This design was run with modified .lib files in place of the original ASAP7 PDK's. Gate delays, capacitances and power were changed (see the excerpt below), so these are not the results of the original ASAP7. The PDK's .lef, .gds and wire RC files are unchanged.

<file path="src/rtl/spi_sram_bridge.sv">
// ---------------------------------------------------------------------------
// spi_sram_bridge
//
// Turns the address/data words captured by the dual-chip-select SPI slave
// into single request/acknowledge transactions on the internal SRAM-like bus,
// and hands read data back to the slave's transmit input.
// The address word MSB selects write (1) or read (0). The remaining bits form
// the bus address.
//
// Optional feature:
//   SPI_BRIDGE_TIMEOUT_EN - when defined, a transaction that sees no bus_ack
//                           within timeout_cycles is abandoned. err is set and
//                           a read returns all-ones. When undefined, the
//                           bridge waits for bus_ack indefinitely and err is 0.
//
// Ports:
//   clk, rst_n        system clock, asynchronous active-low reset
//   spi_cs_addr       raw address chip select pin (active low)
//   spi_addr          slave Addr word (MSB = R/W)
//   spi_wdata         slave Dout word
//   spi_data_begin    slave Data_begin pulse (unused: spi_rdata is pre-loaded)
//   spi_data_end      slave Data_end pulse
//   spi_rdata         read data to slave Din
//   bus_req/bus_we    request and direction, held until the ack cycle
//   bus_addr          bus address, width_addr-1 bits
//   bus_wdata         write data
//   bus_ack           1-cycle completion pulse
//   bus_rdata         read data, valid with bus_ack
//   busy              a transaction is outstanding
//   err, err_clr      sticky timeout flag and its clear
// ---------------------------------------------------------------------------
module spi_sram_bridge #(
  parameter int width_addr     = 8,
  parameter int width_data     = 16,
  parameter int timeout_cycles = 255
) (
  input  logic                  clk,
  input  logic                  rst_n,
  input  logic                  spi_cs_addr,
  input  logic [width_addr-1:0] spi_addr,
  input  logic [width_data-1:0] spi_wdata,
  input  logic                  spi_data_begin,
  input  logic                  spi_data_end,
  output logic [width_data-1:0] spi_rdata,
  output logic                  bus_req,
  output logic                  bus_we,
  output logic [width_addr-2:0] bus_addr,
  output logic [width_data-1:0] bus_wdata,
  input  logic                  bus_ack,
  input  logic [width_data-1:0] bus_rdata,
  output logic                  busy,
  output logic                  err,
  input  logic                  err_clr
);

  localparam int addr_bits = width_addr - 1;

  localparam logic [1:0] ST_IDLE = 2'd0;
  localparam logic [1:0] ST_RD   = 2'd1;
  localparam logic [1:0] ST_WR   = 2'd2;

  logic [1:0]            state;

  logic                  cs_meta;
  logic                  cs_sync;
  logic                  cs_prev;
  logic                  addr_end;

  logic                  wr_armed;
  logic [addr_bits-1:0]  armed_addr;

  logic                  rd_pend;
  logic                  wr_pend;
  logic [addr_bits-1:0]  rd_slot_addr;
  logic [addr_bits-1:0]  wr_slot_addr;
  logic [width_data-1:0] wr_slot_data;

  logic                  new_rd;
  logic                  new_wr;
  logic                  rd_avail;
  logic                  wr_avail;
  logic [addr_bits-1:0]  rd_addr_n;
  logic [addr_bits-1:0]  wr_addr_n;
  logic [width_data-1:0] wr_data_n;

  logic                  timeout;
  logic                  done;
  logic                  unused_inputs;

  // The chip select idles high, so the synchroniser resets to 1. Otherwise a
  // phantom addr-phase end would appear just after reset.
  always_ff @(posedge clk or negedge rst_n) begin
    if (!rst_n) begin
      cs_meta <= 1'b1;
      cs_sync <= 1'b1;
      cs_prev <= 1'b1;
    end else begin
      cs_meta <= spi_cs_addr;
      cs_sync <= cs_meta;
      cs_prev <= cs_sync;
    end
  end

  assign addr_end = cs_sync & ~cs_prev;

  // A data_end only means "write" if an earlier address phase armed one.
  // It is judged against the registered wr_armed, so an address phase ending
  // in the same cycle cannot affect it.
  assign new_wr = spi_data_end & wr_armed;
  assign new_rd = addr_end & ~spi_addr[width_addr-1];

  always_ff @(posedge clk or negedge rst_n) begin
    if (!rst_n) begin
      wr_armed   <= 1'b0;
      armed_addr <= '0;
    end else if (addr_end) begin
      wr_armed <= spi_addr[width_addr-1];
      if (spi_addr[width_addr-1]) begin
        armed_addr <= spi_addr[addr_bits-1:0];
      end
    end else if (new_wr) begin
      wr_armed <= 1'b0;
    end
  end

  // Slot contents after this cycle's arrivals. A newer request of the same
  // kind replaces the older one. Arrivals seen while IDLE are launched
  // straight from these values, which keeps the write latency at one cycle.
  always_comb begin
    wr_avail  = wr_pend;
    wr_addr_n = wr_slot_addr;
    wr_data_n = wr_slot_data;
    rd_avail  = rd_pend;
    rd_addr_n = rd_slot_addr;
    if (new_wr) begin
      wr_avail  = 1'b1;
      wr_addr_n = armed_addr;
      wr_data_n = spi_wdata;
    end
    if (new_rd) begin
      rd_avail  = 1'b1;
      rd_addr_n = spi_addr[addr_bits-1:0];
    end
  end

`ifdef SPI_BRIDGE_TIMEOUT_EN
  localparam int cnt_bits = $clog2(timeout_cycles + 1);

  logic [cnt_bits-1:0] to_cnt;

  // The counter sits at 0 in IDLE, so it starts from 0 on every RD/WR entry.
  // Timing out on the count value timeout_cycles-1 keeps bus_req high for
  // exactly timeout_cycles cycles.
  always_ff @(posedge clk or negedge rst_n) begin
    if (!rst_n) begin
      to_cnt <= '0;
    end else if (state == ST_IDLE) begin
      to_cnt <= '0;
    end else if (!bus_ack) begin
      to_cnt <= to_cnt + 1'b1;
    end
  end

  assign timeout = (state != ST_IDLE) && !bus_ack &&
                   (to_cnt == cnt_bits'(timeout_cycles - 1));

  // A timeout in the same cycle as err_clr leaves the flag set.
  always_ff @(posedge clk or negedge rst_n) begin
    if (!rst_n) begin
      err <= 1'b0;
    end else if (timeout) begin
      err <= 1'b1;
    end else if (err_clr) begin
      err <= 1'b0;
    end
  end

  assign unused_inputs = spi_data_begin;
`else
  assign timeout       = 1'b0;
  assign err           = 1'b0;
  assign unused_inputs = spi_data_begin ^ err_clr ^ (timeout_cycles == 0);
`endif

  assign done = (state != ST_IDLE) && (bus_ack || timeout);

  // Main transaction FSM. The bus_addr and bus_wdata registers are loaded
  // only when a transaction launches, so they stay constant until the ack.
  // Pending flags are refreshed every cycle from the slot view above. IDLE
  // clears the flag of whichever kind it launches. Write wins over read.
  always_ff @(posedge clk or negedge rst_n) begin
    if (!rst_n) begin
      state        <= ST_IDLE;
      bus_addr     <= '0;
      bus_wdata    <= '0;
      spi_rdata    <= '0;
      rd_pend      <= 1'b0;
      wr_pend      <= 1'b0;
      rd_slot_addr <= '0;
      wr_slot_addr <= '0;
      wr_slot_data <= '0;
    end else begin
      rd_slot_addr <= rd_addr_n;
      wr_slot_addr <= wr_addr_n;
      wr_slot_data <= wr_data_n;
      rd_pend      <= rd_avail;
      wr_pend      <= wr_avail;
      case (state)
        ST_IDLE: begin
          if (wr_avail) begin
            state     <= ST_WR;
            bus_addr  <= wr_addr_n;
            bus_wdata <= wr_data_n;
            wr_pend   <= 1'b0;
          end else if (rd_avail) begin
            state    <= ST_RD;
            bus_addr <= rd_addr_n;
            rd_pend  <= 1'b0;
          end else if (addr_end) begin
            bus_addr <= spi_addr[addr_bits-1:0];
          end
        end
        ST_RD, ST_WR: begin
          if (done) begin
            state <= ST_IDLE;
            if (state == ST_RD) begin
              spi_rdata <= bus_ack ? bus_rdata : '1;
            end
          end
        end
        default: begin
          state <= ST_IDLE;
        end
      endcase
    end
  end

  assign bus_req = (state == ST_RD) || (state == ST_WR);
  assign bus_we  = (state == ST_WR);
  assign busy    = (state != ST_IDLE);

endmodule

</file>
<file path="config.mk">
export PLATFORM = asap7
export DESIGN_NAME = spi_sram_bridge
export DESIGN_NICKNAME = d
export VERILOG_FILES = /design/src/rtl/spi_sram_bridge.sv
export SDC_FILE = /design/constraint.sdc
export NUM_CORES = 1
export LEC_CHECK = 0
export BUFFER_PORTS_ARGS = -buffer_cell BUFx4_ASAP7_75t_R
export CAP_MARGIN = 30
export CORE_ASPECT_RATIO = 1.25
export CORE_MARGIN = 1.5
export CORE_UTILIZATION = 28
export CORNER = TC
export CTS_CLUSTER_SIZE = 20
export DETAILED_ROUTE_END_ITERATION = 12
export GPL_ROUTABILITY_DRIVEN = 0
export GPL_TIMING_DRIVEN = 0
export PLACE_DENSITY = 0.6
export SLEW_MARGIN = 10
export SYNTH_ARGS = -nofsm -noshare
export SYNTH_HDL_FRONTEND = slang
export SYNTH_SLANG_ARGS = --single-unit
export TC_NLDM_LIB_FILES = /design/modified/asap7sc7p5t_AO_RVT_TT_nldm_211120.lib /design/modified/asap7sc7p5t_INVBUF_RVT_TT_nldm_220122.lib /design/modified/asap7sc7p5t_OA_RVT_TT_nldm_211120.lib /design/modified/asap7sc7p5t_SIMPLE_RVT_TT_nldm_211120.lib /design/modified/asap7sc7p5t_SEQ_RVT_TT_nldm_220123.lib
</file>
<file path="constraint.sdc">
# times in ps, capacitances in fF
create_clock -name clk -period 440 [get_ports clk]
set_input_delay 22 -clock clk [delete_from_list [all_inputs] [get_ports clk]]
set_output_delay 22 -clock clk [all_outputs]
set_load 10 [all_outputs]
</file>
<file path="asap7_excerpts/config.mk">
# From asap7/config.mk (excerpt)
# The design's config.mk overrides what is set with ?=.
export DONT_USE_CELLS          = *x1p*_ASAP7* *xp*_ASAP7*
export DONT_USE_CELLS          += SDF* ICG*
export PLACE_DENSITY ?= 0.60
export MIN_ROUTING_LAYER       ?= M2
export MIN_CLK_ROUTING_LAYER   ?= M4
export MAX_ROUTING_LAYER       ?= M7
</file>
<file path="asap7_excerpts/tech.lef">
# From asap7/lef/asap7_tech_1x_201209.lef (excerpt)
LAYER M1
  TYPE ROUTING ;
  DIRECTION VERTICAL ;
  PITCH 0.036 ;
  WIDTH 0.018 ;
END M1
LAYER M2
  TYPE ROUTING ;
  DIRECTION HORIZONTAL ;
  WIDTH 0.018 ;
  PITCH 0.045 0.036 ;
END M2
LAYER M3
  TYPE ROUTING ;
  DIRECTION VERTICAL ;
  PITCH 0.036 ;
  WIDTH 0.018 ;
END M3
LAYER M4
  TYPE ROUTING ;
  DIRECTION HORIZONTAL ;
  PITCH 0.048 ;
  WIDTH 0.024 ;
END M4
LAYER M5
  TYPE ROUTING ;
  DIRECTION VERTICAL ;
  PITCH 0.048 ;
  WIDTH 0.024 ;
END M5
LAYER M6
  TYPE ROUTING ;
  DIRECTION HORIZONTAL ;
  PITCH 0.064 ;
  WIDTH 0.032 ;
END M6
LAYER M7
  TYPE ROUTING ;
  DIRECTION VERTICAL ;
  PITCH 0.064 ;
  WIDTH 0.032 ;
  TYPE ROUTING ;
  DIRECTION VERTICAL ;
END M7
# From asap7/lef/asap7sc7p5t_28_R_1x_220121a.lef (excerpt)
SITE asap7sc7p5t
  CLASS CORE ;
  SIZE 0.054 BY 0.270 ;
END asap7sc7p5t
</file>
<file path="asap7_excerpts/setRC.tcl">
# From asap7/setRC.tcl (excerpt)
# Resistance in kohm and capacitance in fF, per um of wire. Final timing uses extracted values instead.
set_layer_rc -layer M2 -resistance 4.62311E-02 -capacitance 1.84542E-01
set_layer_rc -layer M3 -resistance 3.63251E-02 -capacitance 1.53955E-01
set_layer_rc -layer M4 -resistance 2.03083E-02 -capacitance 1.89434E-01
set_layer_rc -layer M5 -resistance 1.93005E-02 -capacitance 1.71593E-01
set_layer_rc -layer M6 -resistance 1.18619E-02 -capacitance 1.76146E-01
set_layer_rc -layer M7 -resistance 1.25311E-02 -capacitance 1.47030E-01
set_wire_rc -signal -resistance 3.23151E-02 -capacitance 1.73323E-01
set_wire_rc -clock -resistance 5.13971E-02 -capacitance 1.44549E-01
</file>
<file path="asap7_excerpts/modified/cells.lib">
/* modified .lib (not the original values) */
/* An excerpt, not the whole library; the values are the modified ones that the flow read. It holds,
   for a selection of cell families, the type with the most instances after synthesis of run 1. Some
   cells of the worst setup path after layout of run 1 are included. Some of that path's arcs have
   their delay table, with only the index points near the path's slews and loads. The other tables
   are samples, cut to their first index points. All files have the units and conditions of the
   first. Everything else is left out. */
/* /design/modified/asap7sc7p5t_AO_RVT_TT_nldm_211120.lib (modified) */
library (asap7sc7p5t_AO_RVT_TT_nldm_211120) {
  delay_model : table_lookup;
  capacitive_load_unit (1,ff);
  leakage_power_unit : "1pW";
  time_unit : "1ps";
  voltage_unit : "1V";
  nom_voltage : 0.7;
  lu_table_template (delay_template_7x7_x1) {
    variable_1 : input_net_transition;
    variable_2 : total_output_net_capacitance;
  }
  power_lut_template (power_template_7x7_x1) {
    variable_1 : input_transition_time;
    variable_2 : total_output_net_capacitance;
  }
  cell (AO21x1_ASAP7_75t_R) {
    area : 0.08748;
    leakage_power () {
      value : 294.839;
    }
    pin (Y) {
      direction : output;
      function : "(A1 * A2) + (B)";
      timing () {
        related_pin : "A1";
        timing_sense : positive_unate;
        timing_type : combinational;
        cell_rise (delay_template_7x7_x1) {
          index_1 ("5, 10, 20");
          index_2 ("0.72, 1.44, 2.88");
          values ( \
            "13.2945, 15.9039, 20.6454", \
            "14.1779, 16.786, 21.5232", \
            "15.8006, 18.4114, 23.1582" \
          );
        }
      }
      internal_power () {
        related_pin : "B";
        when : "(!A1 * !A2)";
        rise_power (power_template_7x7_x1) {
          index_1 ("5, 10");
          index_2 ("0.72, 1.44");
          values ( \
            "0.107136, 0.111434", \
            "0.102727, 0.106781" \
          );
        }
      }
    }
    pin (A1) {
      direction : input;
      capacitance : 0.550465;
      rise_capacitance : 0.550465;
      fall_capacitance : 0.542004;
    }
    pin (A2) {
      direction : input;
      capacitance : 0.56432;
      rise_capacitance : 0.56432;
      fall_capacitance : 0.563914;
    }
    pin (B) {
      direction : input;
      capacitance : 0.56503;
      rise_capacitance : 0.558865;
      fall_capacitance : 0.56503;
    }
  }
}
/* /design/modified/asap7sc7p5t_INVBUF_RVT_TT_nldm_220122.lib (modified) */
library (asap7sc7p5t_INVBUF_RVT_TT_nldm_211120) {
  lu_table_template (delay_template_7x7_x1) {
    variable_1 : input_net_transition;
    variable_2 : total_output_net_capacitance;
  }
  power_lut_template (power_template_7x7_x1) {
    variable_1 : input_transition_time;
    variable_2 : total_output_net_capacitance;
  }
  cell (BUFx2_ASAP7_75t_R) {
    area : 0.0729;
    leakage_power () {
      value : 240.11;
    }
    pin (Y) {
      direction : output;
      function : "A";
    }
    pin (A) {
      direction : input;
      capacitance : 0.683877;
      rise_capacitance : 0.683877;
      fall_capacitance : 0.683814;
    }
  }
  cell (BUFx3_ASAP7_75t_R) {
    area : 0.08748;
    pin (Y) {
      direction : output;
      function : "A";
      timing () {
        related_pin : "A";
        timing_sense : positive_unate;
        timing_type : combinational;
        cell_fall (delay_template_7x7_x1) {
          index_1 ("10, 20");
          index_2 ("2.88, 5.76, 11.52");
          values ( \
            "19.5381, 23.1074, 29.4464", \
            "23.0246, 26.5742, 32.7523" \
          );
        }
      }
    }
    pin (A) {
      direction : input;
      capacitance : 0.805875;
      rise_capacitance : 0.805875;
      fall_capacitance : 0.805844;
    }
  }
  cell (BUFx4_ASAP7_75t_R) {
    area : 0.10206;
    pin (Y) {
      direction : output;
      function : "A";
      timing () {
        related_pin : "A";
        timing_sense : positive_unate;
        timing_type : combinational;
        cell_rise (delay_template_7x7_x1) {
          index_1 ("20, 40");
          index_2 ("5.76, 11.52");
          values ( \
            "31.1461, 37.3337", \
            "37.4484, 43.6641" \
          );
        }
      }
    }
    pin (A) {
      direction : input;
      capacitance : 0.689601;
      rise_capacitance : 0.689601;
      fall_capacitance : 0.6894;
    }
  }
  cell (INVx1_ASAP7_75t_R) {
    area : 0.04374;
    leakage_power () {
      value : 80.3193;
    }
    pin (Y) {
      direction : output;
      function : "!A";
      timing () {
        related_pin : "A";
        timing_sense : negative_unate;
        timing_type : combinational;
        cell_rise (delay_template_7x7_x1) {
          index_1 ("10, 20, 40");
          index_2 ("2.88, 5.76");
          values ( \
            "11.4265, 18.9671", \
            "13.9686, 21.422", \
            "18.6358, 26.3749" \
          );
        }
      }
      internal_power () {
        related_pin : "A";
        rise_power (power_template_7x7_x1) {
          index_1 ("5, 10");
          index_2 ("0.72, 1.44, 2.88");
          values ( \
            "0.139812, 0.143471, 0.145942", \
            "0.133673, 0.137124, 0.138181" \
          );
        }
      }
    }
    pin (A) {
      direction : input;
      capacitance : 0.725316;
      rise_capacitance : 0.725316;
      fall_capacitance : 0.724987;
    }
  }
}
/* /design/modified/asap7sc7p5t_OA_RVT_TT_nldm_211120.lib (modified) */
library (asap7sc7p5t_OA_RVT_TT_nldm_211120) {
  lu_table_template (delay_template_7x7_x1) {
    variable_1 : input_net_transition;
    variable_2 : total_output_net_capacitance;
  }
  cell (OA21x2_ASAP7_75t_R) {
    area : 0.10206;
    leakage_power () {
      value : 304.076;
    }
    pin (Y) {
      direction : output;
      function : "(A1 * B) + (A2 * B)";
      timing () {
        related_pin : "A1";
        timing_sense : positive_unate;
        timing_type : combinational;
        cell_rise (delay_template_7x7_x1) {
          index_1 ("5, 10");
          index_2 ("1.44, 2.88");
          values ( \
            "17.0383, 20.0173", \
            "18.2668, 21.2438" \
          );
        }
      }
    }
    pin (A1) {
      direction : input;
      capacitance : 0.721089;
      rise_capacitance : 0.711288;
      fall_capacitance : 0.721089;
    }
    pin (A2) {
      direction : input;
      capacitance : 0.760358;
      rise_capacitance : 0.759101;
      fall_capacitance : 0.760358;
    }
    pin (B) {
      direction : input;
      capacitance : 0.74445;
      rise_capacitance : 0.74445;
      fall_capacitance : 0.734644;
    }
  }
}
/* /design/modified/asap7sc7p5t_SIMPLE_RVT_TT_nldm_211120.lib (modified) */
library (asap7sc7p5t_SIMPLE_RVT_TT_nldm_211120) {
  lu_table_template (delay_template_7x7_x1) {
    variable_1 : input_net_transition;
    variable_2 : total_output_net_capacitance;
  }
  cell (AND2x2_ASAP7_75t_R) {
    area : 0.08748;
    pin (Y) {
      direction : output;
      function : "(A * B)";
      timing () {
        related_pin : "A";
        timing_sense : positive_unate;
        timing_type : combinational;
        cell_fall (delay_template_7x7_x1) {
          index_1 ("10, 20, 40");
          index_2 ("5.76, 11.52, 23.04");
          values ( \
            "21.7405, 28.8014, 42.3824", \
            "24.3421, 31.3589, 44.9616", \
            "29.2252, 36.2562, 49.8619" \
          );
        }
      }
    }
    pin (A) {
      direction : input;
      capacitance : 0.618657;
      rise_capacitance : 0.618657;
      fall_capacitance : 0.601732;
    }
    pin (B) {
      direction : input;
      capacitance : 0.673692;
      rise_capacitance : 0.673312;
      fall_capacitance : 0.673692;
    }
  }
  cell (AND3x1_ASAP7_75t_R) {
    area : 0.08748;
    leakage_power () {
      value : 154.163;
    }
    pin (Y) {
      direction : output;
      function : "(A * B * C)";
    }
    pin (A) {
      direction : input;
      capacitance : 0.754886;
      rise_capacitance : 0.754051;
      fall_capacitance : 0.754886;
    }
    pin (B) {
      direction : input;
      capacitance : 0.707859;
      rise_capacitance : 0.707859;
      fall_capacitance : 0.692609;
    }
    pin (C) {
      direction : input;
      capacitance : 0.706931;
      rise_capacitance : 0.706931;
      fall_capacitance : 0.690275;
    }
  }
  cell (NAND2x1_ASAP7_75t_R) {
    area : 0.08748;
    leakage_power () {
      value : 187.945;
    }
    pin (Y) {
      direction : output;
      function : "(!A) + (!B)";
      timing () {
        related_pin : "A";
        timing_sense : negative_unate;
        timing_type : combinational;
        cell_rise (delay_template_7x7_x1) {
          index_1 ("5, 10");
          index_2 ("0.72, 1.44, 2.88");
          values ( \
            "10.7922, 13.875, 19.8877", \
            "12.5762, 15.7602, 21.7528" \
          );
        }
      }
    }
    pin (A) {
      direction : input;
      capacitance : 1.109;
      rise_capacitance : 1.109;
      fall_capacitance : 1.06845;
    }
    pin (B) {
      direction : input;
      capacitance : 1.10917;
      rise_capacitance : 1.1075;
      fall_capacitance : 1.10917;
    }
  }
  cell (NOR2x1_ASAP7_75t_R) {
    area : 0.08748;
    leakage_power () {
      value : 159.202;
    }
    pin (Y) {
      direction : output;
      function : "(!A * !B)";
      timing () {
        related_pin : "A";
        timing_sense : negative_unate;
        timing_type : combinational;
        cell_rise (delay_template_7x7_x1) {
          index_1 ("5, 10");
          index_2 ("0.72, 1.44");
          values ( \
            "9.8759, 12.8614", \
            "11.4759, 14.4849" \
          );
        }
      }
    }
    pin (A) {
      direction : input;
      capacitance : 1.07146;
      rise_capacitance : 1.03121;
      fall_capacitance : 1.07146;
    }
    pin (B) {
      direction : input;
      capacitance : 1.08838;
      rise_capacitance : 1.08838;
      fall_capacitance : 1.08574;
    }
  }
  cell (OR2x2_ASAP7_75t_R) {
    area : 0.08748;
    leakage_power () {
      value : 364.952;
    }
    pin (Y) {
      direction : output;
      function : "(A) + (B)";
      timing () {
        related_pin : "A";
        timing_sense : positive_unate;
        timing_type : combinational;
        cell_rise (delay_template_7x7_x1) {
          index_1 ("5, 10, 20");
          index_2 ("1.44, 2.88");
          values ( \
            "10.8403, 12.8169", \
            "11.8739, 13.8599", \
            "13.8468, 15.8071" \
          );
        }
      }
    }
    pin (A) {
      direction : input;
      capacitance : 0.673934;
      rise_capacitance : 0.658959;
      fall_capacitance : 0.673934;
    }
    pin (B) {
      direction : input;
      capacitance : 0.692616;
      rise_capacitance : 0.692616;
      fall_capacitance : 0.691013;
    }
  }
  cell (TIEHIx1_ASAP7_75t_R) {
    area : 0.04374;
    leakage_power () {
      value : 1.73613;
    }
    pin (H) {
      direction : output;
      function : "1";
    }
  }
  cell (XOR2x2_ASAP7_75t_R) {
    area : 0.16038;
    leakage_power () {
      value : 308.691;
    }
    pin (Y) {
      direction : output;
      function : "(A * !B) + (!A * B)";
      timing () {
        related_pin : "A";
        timing_sense : positive_unate;
        timing_type : combinational;
        when : "!B";
        cell_rise (delay_template_7x7_x1) {
          index_1 ("5, 10, 20");
          index_2 ("1.44, 2.88");
          values ( \
            "14.3343, 16.7654", \
            "15.085, 17.5144", \
            "16.4769, 18.8949" \
          );
        }
      }
    }
    pin (A) {
      direction : input;
      capacitance : 1.24313;
      rise_capacitance : 1.13285;
      fall_capacitance : 1.24313;
    }
    pin (B) {
      direction : input;
      capacitance : 1.31224;
      rise_capacitance : 1.31224;
      fall_capacitance : 1.30185;
    }
  }
}
/* /design/modified/asap7sc7p5t_SEQ_RVT_TT_nldm_220123.lib (modified) */
library (asap7sc7p5t_SEQ_RVT_TT_nldm_220123) {
  lu_table_template (delay_template_7x7) {
    variable_1 : input_net_transition;
    variable_2 : total_output_net_capacitance;
  }
  power_lut_template (passive_power_template_7x1) {
    variable_1 : input_transition_time;
  }
  cell (DFFASRHQNx1_ASAP7_75t_R) {
    area : 0.37908;
    leakage_power () {
      value : 432.832;
    }
    pin (QN) {
      direction : output;
      function : "IQN";
      timing () {
        related_pin : "CLK";
        timing_sense : non_unate;
        timing_type : rising_edge;
        cell_fall (delay_template_7x7) {
          index_1 ("20, 40, 80");
          index_2 ("0.72, 1.44");
          values ( \
            "35.005, 38.5623", \
            "38.4564, 42.018", \
            "43.4577, 47.0311" \
          );
        }
      }
    }
    pin (CLK) {
      direction : input;
      capacitance : 0.50456;
      rise_capacitance : 0.50456;
      fall_capacitance : 0.502595;
      internal_power () {
        when : "(!D * !RESETN * !SETN * !QN)";
        rise_power (passive_power_template_7x1) {
          index_1 ("5, 10");
          values ( \
            "0.269684, 0.266749" \
          );
        }
      }
    }
    pin (D) {
      direction : input;
      capacitance : 0.61223;
      rise_capacitance : 0.61223;
      fall_capacitance : 0.609043;
    }
    pin (RESETN) {
      direction : input;
      capacitance : 0.806371;
      rise_capacitance : 0.806371;
      fall_capacitance : 0.803683;
    }
    pin (SETN) {
      direction : input;
      capacitance : 1.1766;
      rise_capacitance : 1.17419;
      fall_capacitance : 1.1766;
    }
    ff (IQN,IQNN) {
      clear : "!SETN";
      clocked_on : "CLK";
      next_state : "!D";
      preset : "!RESETN";
    }
  }
}
</file>
# results with the modified .lib
Use of the excerpt's cells after synthesis of run 1
{"cell_type": "DFFASRHQNx1", "n": 84, "area_um2": 31.843}
{"cell_type": "INVx1", "n": 81, "area_um2": 3.543}
{"cell_type": "AO21x1", "n": 46, "area_um2": 4.024}
{"cell_type": "AND3x1", "n": 25, "area_um2": 2.187}
{"cell_type": "OA21x2", "n": 22, "area_um2": 2.245}
{"cell_type": "NAND2x1", "n": 22, "area_um2": 1.925}
{"cell_type": "AND2x2", "n": 18, "area_um2": 1.575}
{"cell_type": "BUFx2", "n": 11, "area_um2": 0.802}
{"cell_type": "BUFx3", "n": 4, "area_um2": 0.350}
{"cell_type": "OR2x2", "n": 3, "area_um2": 0.262}
{"cell_type": "XOR2x2", "n": 1, "area_um2": 0.160}
{"cell_type": "NOR2x1", "n": 1, "area_um2": 0.087}
{"cell_type": "TIEHIx1", "n": 1, "area_um2": 0.044}
{"cell_type": "other types (13)", "n": 52, "area_um2": 6.663}
{"cell_type": "total", "n": 371, "area_um2": 55.710}

Cell delays on the worst setup path of the routed design of run 1
Loads are pin plus wire capacitance. Wire resistance can move a delay away from a plain table lookup.
{"block": "layout_launch", "path_type": "register to output", "launch_clk_at_ps": 63.8}
{"cell_type": "DFFASRHQNx1", "pins": "CLK->QN", "edge_in_out": "rise->fall", "wire_delay_in_ps": 0.0, "input_slew_ps": 25.8, "fanout": 1, "output_load_fF": 0.82, "arc_delay_ps": 36.5, "t_out_ps": 100.2}
{"cell_type": "BUFx3", "pins": "A->Y", "edge_in_out": "fall->fall", "wire_delay_in_ps": 0.0, "input_slew_ps": 13.2, "fanout": 8, "output_load_fF": 6.99, "arc_delay_ps": 24.7, "t_out_ps": 124.9}
{"cell_type": "AND2x2", "pins": "A->Y", "edge_in_out": "fall->fall", "wire_delay_in_ps": 1.0, "input_slew_ps": 21.1, "fanout": 9, "output_load_fF": 10.06, "arc_delay_ps": 28.8, "t_out_ps": 154.7}
{"cell_type": "INVx1", "pins": "A->Y", "edge_in_out": "fall->rise", "wire_delay_in_ps": 1.7, "input_slew_ps": 30.6, "fanout": 5, "output_load_fF": 3.85, "arc_delay_ps": 18.9, "t_out_ps": 175.3}
{"cell_type": "BUFx4", "pins": "A->Y", "edge_in_out": "rise->rise", "wire_delay_in_ps": 0.3, "input_slew_ps": 26.7, "fanout": 1, "output_load_fF": 10.88, "arc_delay_ps": 37.5, "t_out_ps": 213.1}
{"block": "layout_path_end", "t_arrival_ps": 215.5, "required_time_ps": 418.0, "setup_slack_ps": 202.5}

# results with the modified .lib
==> results of run 1 <==
-- critical path, stage by stage, from the launching register on --
cell         delay (ps)
DFFASRHQNx1          36
BUFx3                25
AND2x2               29
INVx1                19
BUFx4                38
-- how the worst max path moves through the flow --
| stage | depth (start not counted) | end |
|---|---|---|
| after floorplan | 4 | bus_addr[0] |
| after global placement | 4 | bus_addr[5] |
| after detailed placement | 4 | bus_addr[5] |
| after CTS | 4 | busy |
| after global routing | 4 | busy |
| final | 4 | busy |
-- cells in the mapped netlist (all sizes together) --
| master | n |
|---|---|
| INV | 83 |
| OR2 | 3 |
| AO21 | 46 |
| DFFASRHQN | 84 |
| AND3 | 25 |
| NAND2 | 24 |
| XOR2 | 1 |
| OA211 | 1 |
| OAI21 | 14 |
| AND2 | 18 |
| AO32 | 1 |
| OR3 | 3 |
| AOI21 | 10 |
| OA22 | 7 |
| NAND3 | 1 |
| TIEHI | 1 |
| OA31 | 1 |
| OA21 | 22 |
| TIELO | 1 |
| BUF | 17 |
| NOR2 | 1 |
| OA222 | 7 |
-- sequential cells by signal (all words and copies together), names as in the netlist --
signal,flops
armed_addr,7
wr_pend,1
bus_wdata,16
rd_slot_addr,7
cs_meta,1
wr_slot_addr,7
cs_sync,1
bus_addr,7
rd_pend,1
wr_armed,1
wr_slot_data,16
cs_prev,1
state,2
spi_rdata,16
-- power by group through the flow --
stage	Clock [mW]	Combinational [mW]	Sequential, mW
global route	0.212	0.661	0.362
CTS	0.205	0.646	0.359
detailed placement	0	0.638	0.366
finish	0.201	0.640	0.358
global placement	0	0.635	0.364
floorplan	0	0.441	0.360
-- area by class of cell --
| cell class | count | area (um2) | share of cell area (%) |
|---|---|---|---|
| Buffer | 17 | 1.44 | 1.91 |
| Clock buffer | 12 | 1.60 | 2.13 |
| Clock inverter | 4 | 0.335 | 0.444 |
| Inverter | 83 | 3.66 | 4.85 |
| Multi-Input combinational cell | 185 | 18.7 | 24.7 |
| Sequential cell | 84 | 31.8 | 42.2 |
| Tap cell | 114 | 3.32 | 4.40 |
| Tie cell | 85 | 3.72 | 4.93 |
| Timing Repair Buffer | 115 | 10.9 | 14.4 |
-- what timing repair did --
action	in CTS	in global routing
endpoints found under the hold margin	37	3
setup endpoints to repair	0	0
hold buffers	28	2
gates resized for setup	0	0
-- per-layer routing --
metal | track usage (%) | part of all wire, % | vias to the layer above
M4 | 1.72 | 7.0 | 79
M5 | 2.83 | 7.6 | 0
M6 | 0 | 0 | 0
M2 | 10.1 | 36 | 2138
M1 | - | - | 1517
M7 | 0 | 0 | -
M3 | 10.4 | 49 | 195
-- logic make-up after synthesis --
family | count (synthesis) | synth area share, %
xor gates and xnor gates | 1 | 0.288
other | 2 | 0.157
DFF | 84 | 57.2
AOI/OAI and AO/OA | 109 | 21.1
buffers and inverters | 100 | 9.16
and+or+nand+nor | 75 | 12.1
==> flow_summary.ini, run 1 <==
[run_status]
status = completed

[sta]
max_slew_margin_pct = 30.9
fin_crit_ps = 237
rsz0062_at_grt = false
clock-skew-final_ps = 4.41
finalSetupViolations = 0
hold_viol = 0
whs_ps = 4.64
max_freq_mhz = 4210
fin_tns_setup_ps = 0
maxSlewViolCount = 0
worst_slew_pin_slew_ps = 221
fin_crit_sh_pct = 54.0
fin_ws_ps = 203

[synthesis]
ys_seq_elements = 84
seq_area_frac_synth_pct = 57.2
syn_area_um2 = 55.7
yosysWarningCount = 1
synthDistinctLibCells = 26
synth_cells = 371
synth_top_area_share_pct = 57.2
synth_top_area_cell = DFFASRHQNx1
syn_avg_cell_area_um2 = 0.150
synthTopCellsByArea = DFFASRHQNx1 57%, AO21x1 7.2%, INVx1 6.4%

[die]
die_area_um2 = 293
coreArea_um2 = 194
start_util_pct = 28.8
ios = 90
die_y_um = 18.8
rows = 57
die_w_um = 15.6

[critical_path]
worstPathArrival_ps = 215
r2r_start = rd_pend
r2r_slack_ps = 254
required_ps = 418
r2r_cells = 4
cp-end-kind = output port
startpoint_type = flop
critical_path.startpoint = state[0]
crit_path_max_fanout = 9
r2r_end = bus_addr[5]
path_class = reg -> out

[placed_design]
place_hpwl_um = 924
placed_area_um2 = 71.3
portBuffers = 85
pre_cts_ws_ps = 257
dp.cells = 653

[hold_path]
hp-start = spi_addr[0]
min_to = rd_slot_addr[0]
hp-class = in -> reg
holdPathStages = 3

[clock_tree]
htree_levels = 3
insertion_delay_ps = 64
cts.sinks = 84
numCtsBuffers = 9
cts.clk_slew.worst_paths_ps = 26
cts_setup_buffers = 0
cts_buffer_depth = 2
clock-root-buffer = BUFx4
cts_tree = done

[power]
switching_power_uw = 496
fin_total_pwr_mw = 1.20
irDropWorstVdd_uv = 3980
clkPwrFrac_pct = 16.7
power_density_nw_per_um2 = 15900
comb_power_share_pct = 53.4
pwr-share-seq_pct = 29.9
leakage_nw = 90.0
sw_frac_of_total_pct = 41.3
power.internal_uw = 703

[route]
m2_length_um = 436
wirelength_um = 1220
drc = 0
drtIter0Drc = 75
wl_m4_um = 85
via_count = 3929
viasPerCell = 5.62
wl_m3_um = 602
first_pass_iters = 4
ant_nets = 0
avgRoutedWirePerCell_um = 1.74

[global_routing]
grt_first_pass_wirelength_um = 1900
grt_overflow_total = 0
grt_pass1_vias = 3883
grtUsageTotal_pct = 5.11
grt_max_degree = 85

[job]
drv_cap = 0

[final_layout]
final_nets = 627
fin_util_pct = 39.0
antennaDiodeCount = 0
drive_gt1_share_pct = 36.2
layout.cells.non_filler = 699
area.growth.synth_to_final_pct = 35.5
layout_common_cells = 94 x BUFx4, 84 x DFFASRHQNx1, 84 x TIEHIx1, 81 x INVx1, 46 x AO21x1
final_cell_area_um2 = 75.5
final_common_cell = BUFx4
nFillCells = 970
No activity file was read; power rests on OpenSTA's default activity.
==> inputs of run 2 (changes only) <==
==> constraint.sdc (replaced) <==
# times in ps, capacitances in fF
create_clock -name clk -period 233 [get_ports clk]
set_input_delay 11.65 -clock clk [delete_from_list [all_inputs] [get_ports clk]]
set_output_delay 11.65 -clock clk [all_outputs]
set_load 10 [all_outputs]
# results with the modified .lib
==> flow_summary.ini, run 2 (synthesis results as in run 1) <==
[critical_path]
cp_slowest_cell = DFFASRHQNx1
crit_path_cell_trace = BUFx3, AND2x2, INVx1, BUFx4f
crit_path_max_fanout = 9
crit_buf_inv = 3
path_class = reg -> out
path_delay_family = buffers and inverters
cp-end-kind = output port
critical_path.startpoint = state[0]
r2r_cells = 4
r2r_slack_ps = 47
startpoint_type = flop
required_ps = 221
r2r_end = bus_addr[5]
r2r_start = rd_pend
worstPathArrival_ps = 209
max_stage_delay_ps = 36

[die]
die_area_um2 = 293
die_w_um = 15.6
ios = 90
start_util_pct = 28.8
die_y_um = 18.8
rows = 57
coreArea_um2 = 194

[clock_tree]
numCtsBuffers = 9
cts.sinks = 84
insertion_delay_ps = 65
cts_setup_buffers = 0
cts.clk_slew.worst_paths_ps = 26
htree_levels = 3
cts_tree = done
clock-root-buffer = BUFx4
cts_buffer_depth = 2

[route]
wl_m3_um = 633
viasPerCell = 5.59
wirelength_um = 1250
via_count = 4134
drc = 0
first_pass_iters = 3
drtIter0Drc = 66
wl_m4_um = 87
ant_nets = 0
avgRoutedWirePerCell_um = 1.69
m2_length_um = 456

[sta]
hold_viol = 0
fin_crit_sh_pct = 94.8
max_freq_mhz = 4530
fin_ws_ps = 12.1
whs_ps = 3.27
finalSetupViolations = 0
max_slew_margin_pct = 27.9
maxSlewViolCount = 0
clock-skew-final_ps = 4.59
worst_slew_pin_slew_ps = 231
rsz0062_at_grt = false
fin_crit_ps = 221
fin_tns_setup_ps = 0

[final_layout]
final_nets = 668
final_cell_area_um2 = 78.5
antennaDiodeCount = 0
fin_util_pct = 40.5
drive_gt1_share_pct = 40.4
top_regs = bus_wdata x16, spi_rdata x16, wr_slot_data x16
seq_area_um2 = 31.8
layout_common_cells = 93 x BUFx4, 84 x DFFASRHQNx1, 84 x TIEHIx1, 83 x BUFx2, 81 x INVx1
nFillCells = 962
final_common_cell = BUFx4
area.growth.synth_to_final_pct = 40.9
multi_input_area_um2 = 18.7

[power]
power_density_nw_per_um2 = 29100
irDropWorstVdd_uv = 7150
leakage_nw = 95.0

[placed_design]
pre_cts_ws_ps = 50.3
placed_area_um2 = 71.3
place_hpwl_um = 924
portBuffers = 85

[hold_path]
min_to = wr_slot_data[4]
holdPathStages = 5
hp-class = in -> reg
hp-start = spi_wdata[4]

[global_routing]
grt_overflow_total = 0
grt_pass1_vias = 4122
grt_max_degree = 85
grtUsageTotal_pct = 5.29
grt_first_pass_wirelength_um = 1980

[run_status]
status = completed

[job]
drv_cap = 0
[run 2: cell types whose count changed in the layout (fill, tap and decap cells not counted)]
cell    before  now
BUFx2       42   83
BUFx4f       0    1
BUFx4       94   93
[run 2: power breakdown]
group | internal (mW) | switching [mW]
registers | 0.605 | 0.0707
clock network | 0.215 | 0.165
logic | 0.522 | 0.706
[run 2: final cells by class]
class                   count  area share [%]
inverters                  83            4.66
well taps                 114            4.24
clock inverters             4           0.427
multi-input cells         185            23.8
clock buffers              12            2.04
flip-flops and latches     84            40.6
tie cells                  85            4.74
repair buffers            156            17.7
plain buffers              17            1.84
[run 2: layer usage]
metal  part of all wire, %  global-route usage (%)  vias up
M1                       -                       -     1599
M2                      36                    10.5     2262
M3                      50                    11.2      198
M4                     6.9                    1.67       75
M5                     6.1                    2.48        0
M6                       0                       0        0
M7                       0                       0        -
[run 2: worst register-to-register path, stage by stage, from the launching register on]
cell         delay, ps
DFFASRHQNx1         38
INVx1               27
AO21x1              30
NAND3x1             41
OA222x2             38
[run 2: worst max-delay path by stage]
stage	cells past startpoint	slack (ps)	end
final	4	12	busy
after global routing	4	2	busy
after CTS	4	2	busy
after detailed placement	4	50	bus_addr[5]
after global placement	4	50	bus_addr[5]
after floorplan	4	66	bus_addr[0]
[run 2: repair_timing]
item,CTS,global route
resized for setup,0,1
endpoints found under the setup margin,0,1
endpoints found under the hold margin,71,3
hold buffers,69,2
[run 2: through the flow]
step           power [mW]  std cells
6_report             2.28        740
2_1_floorplan        1.51        454
4_1_cts              2.30        738
3_3_place_gp         1.89        653
5_1_grt              2.35        740
3_5_place_dp         1.89        653
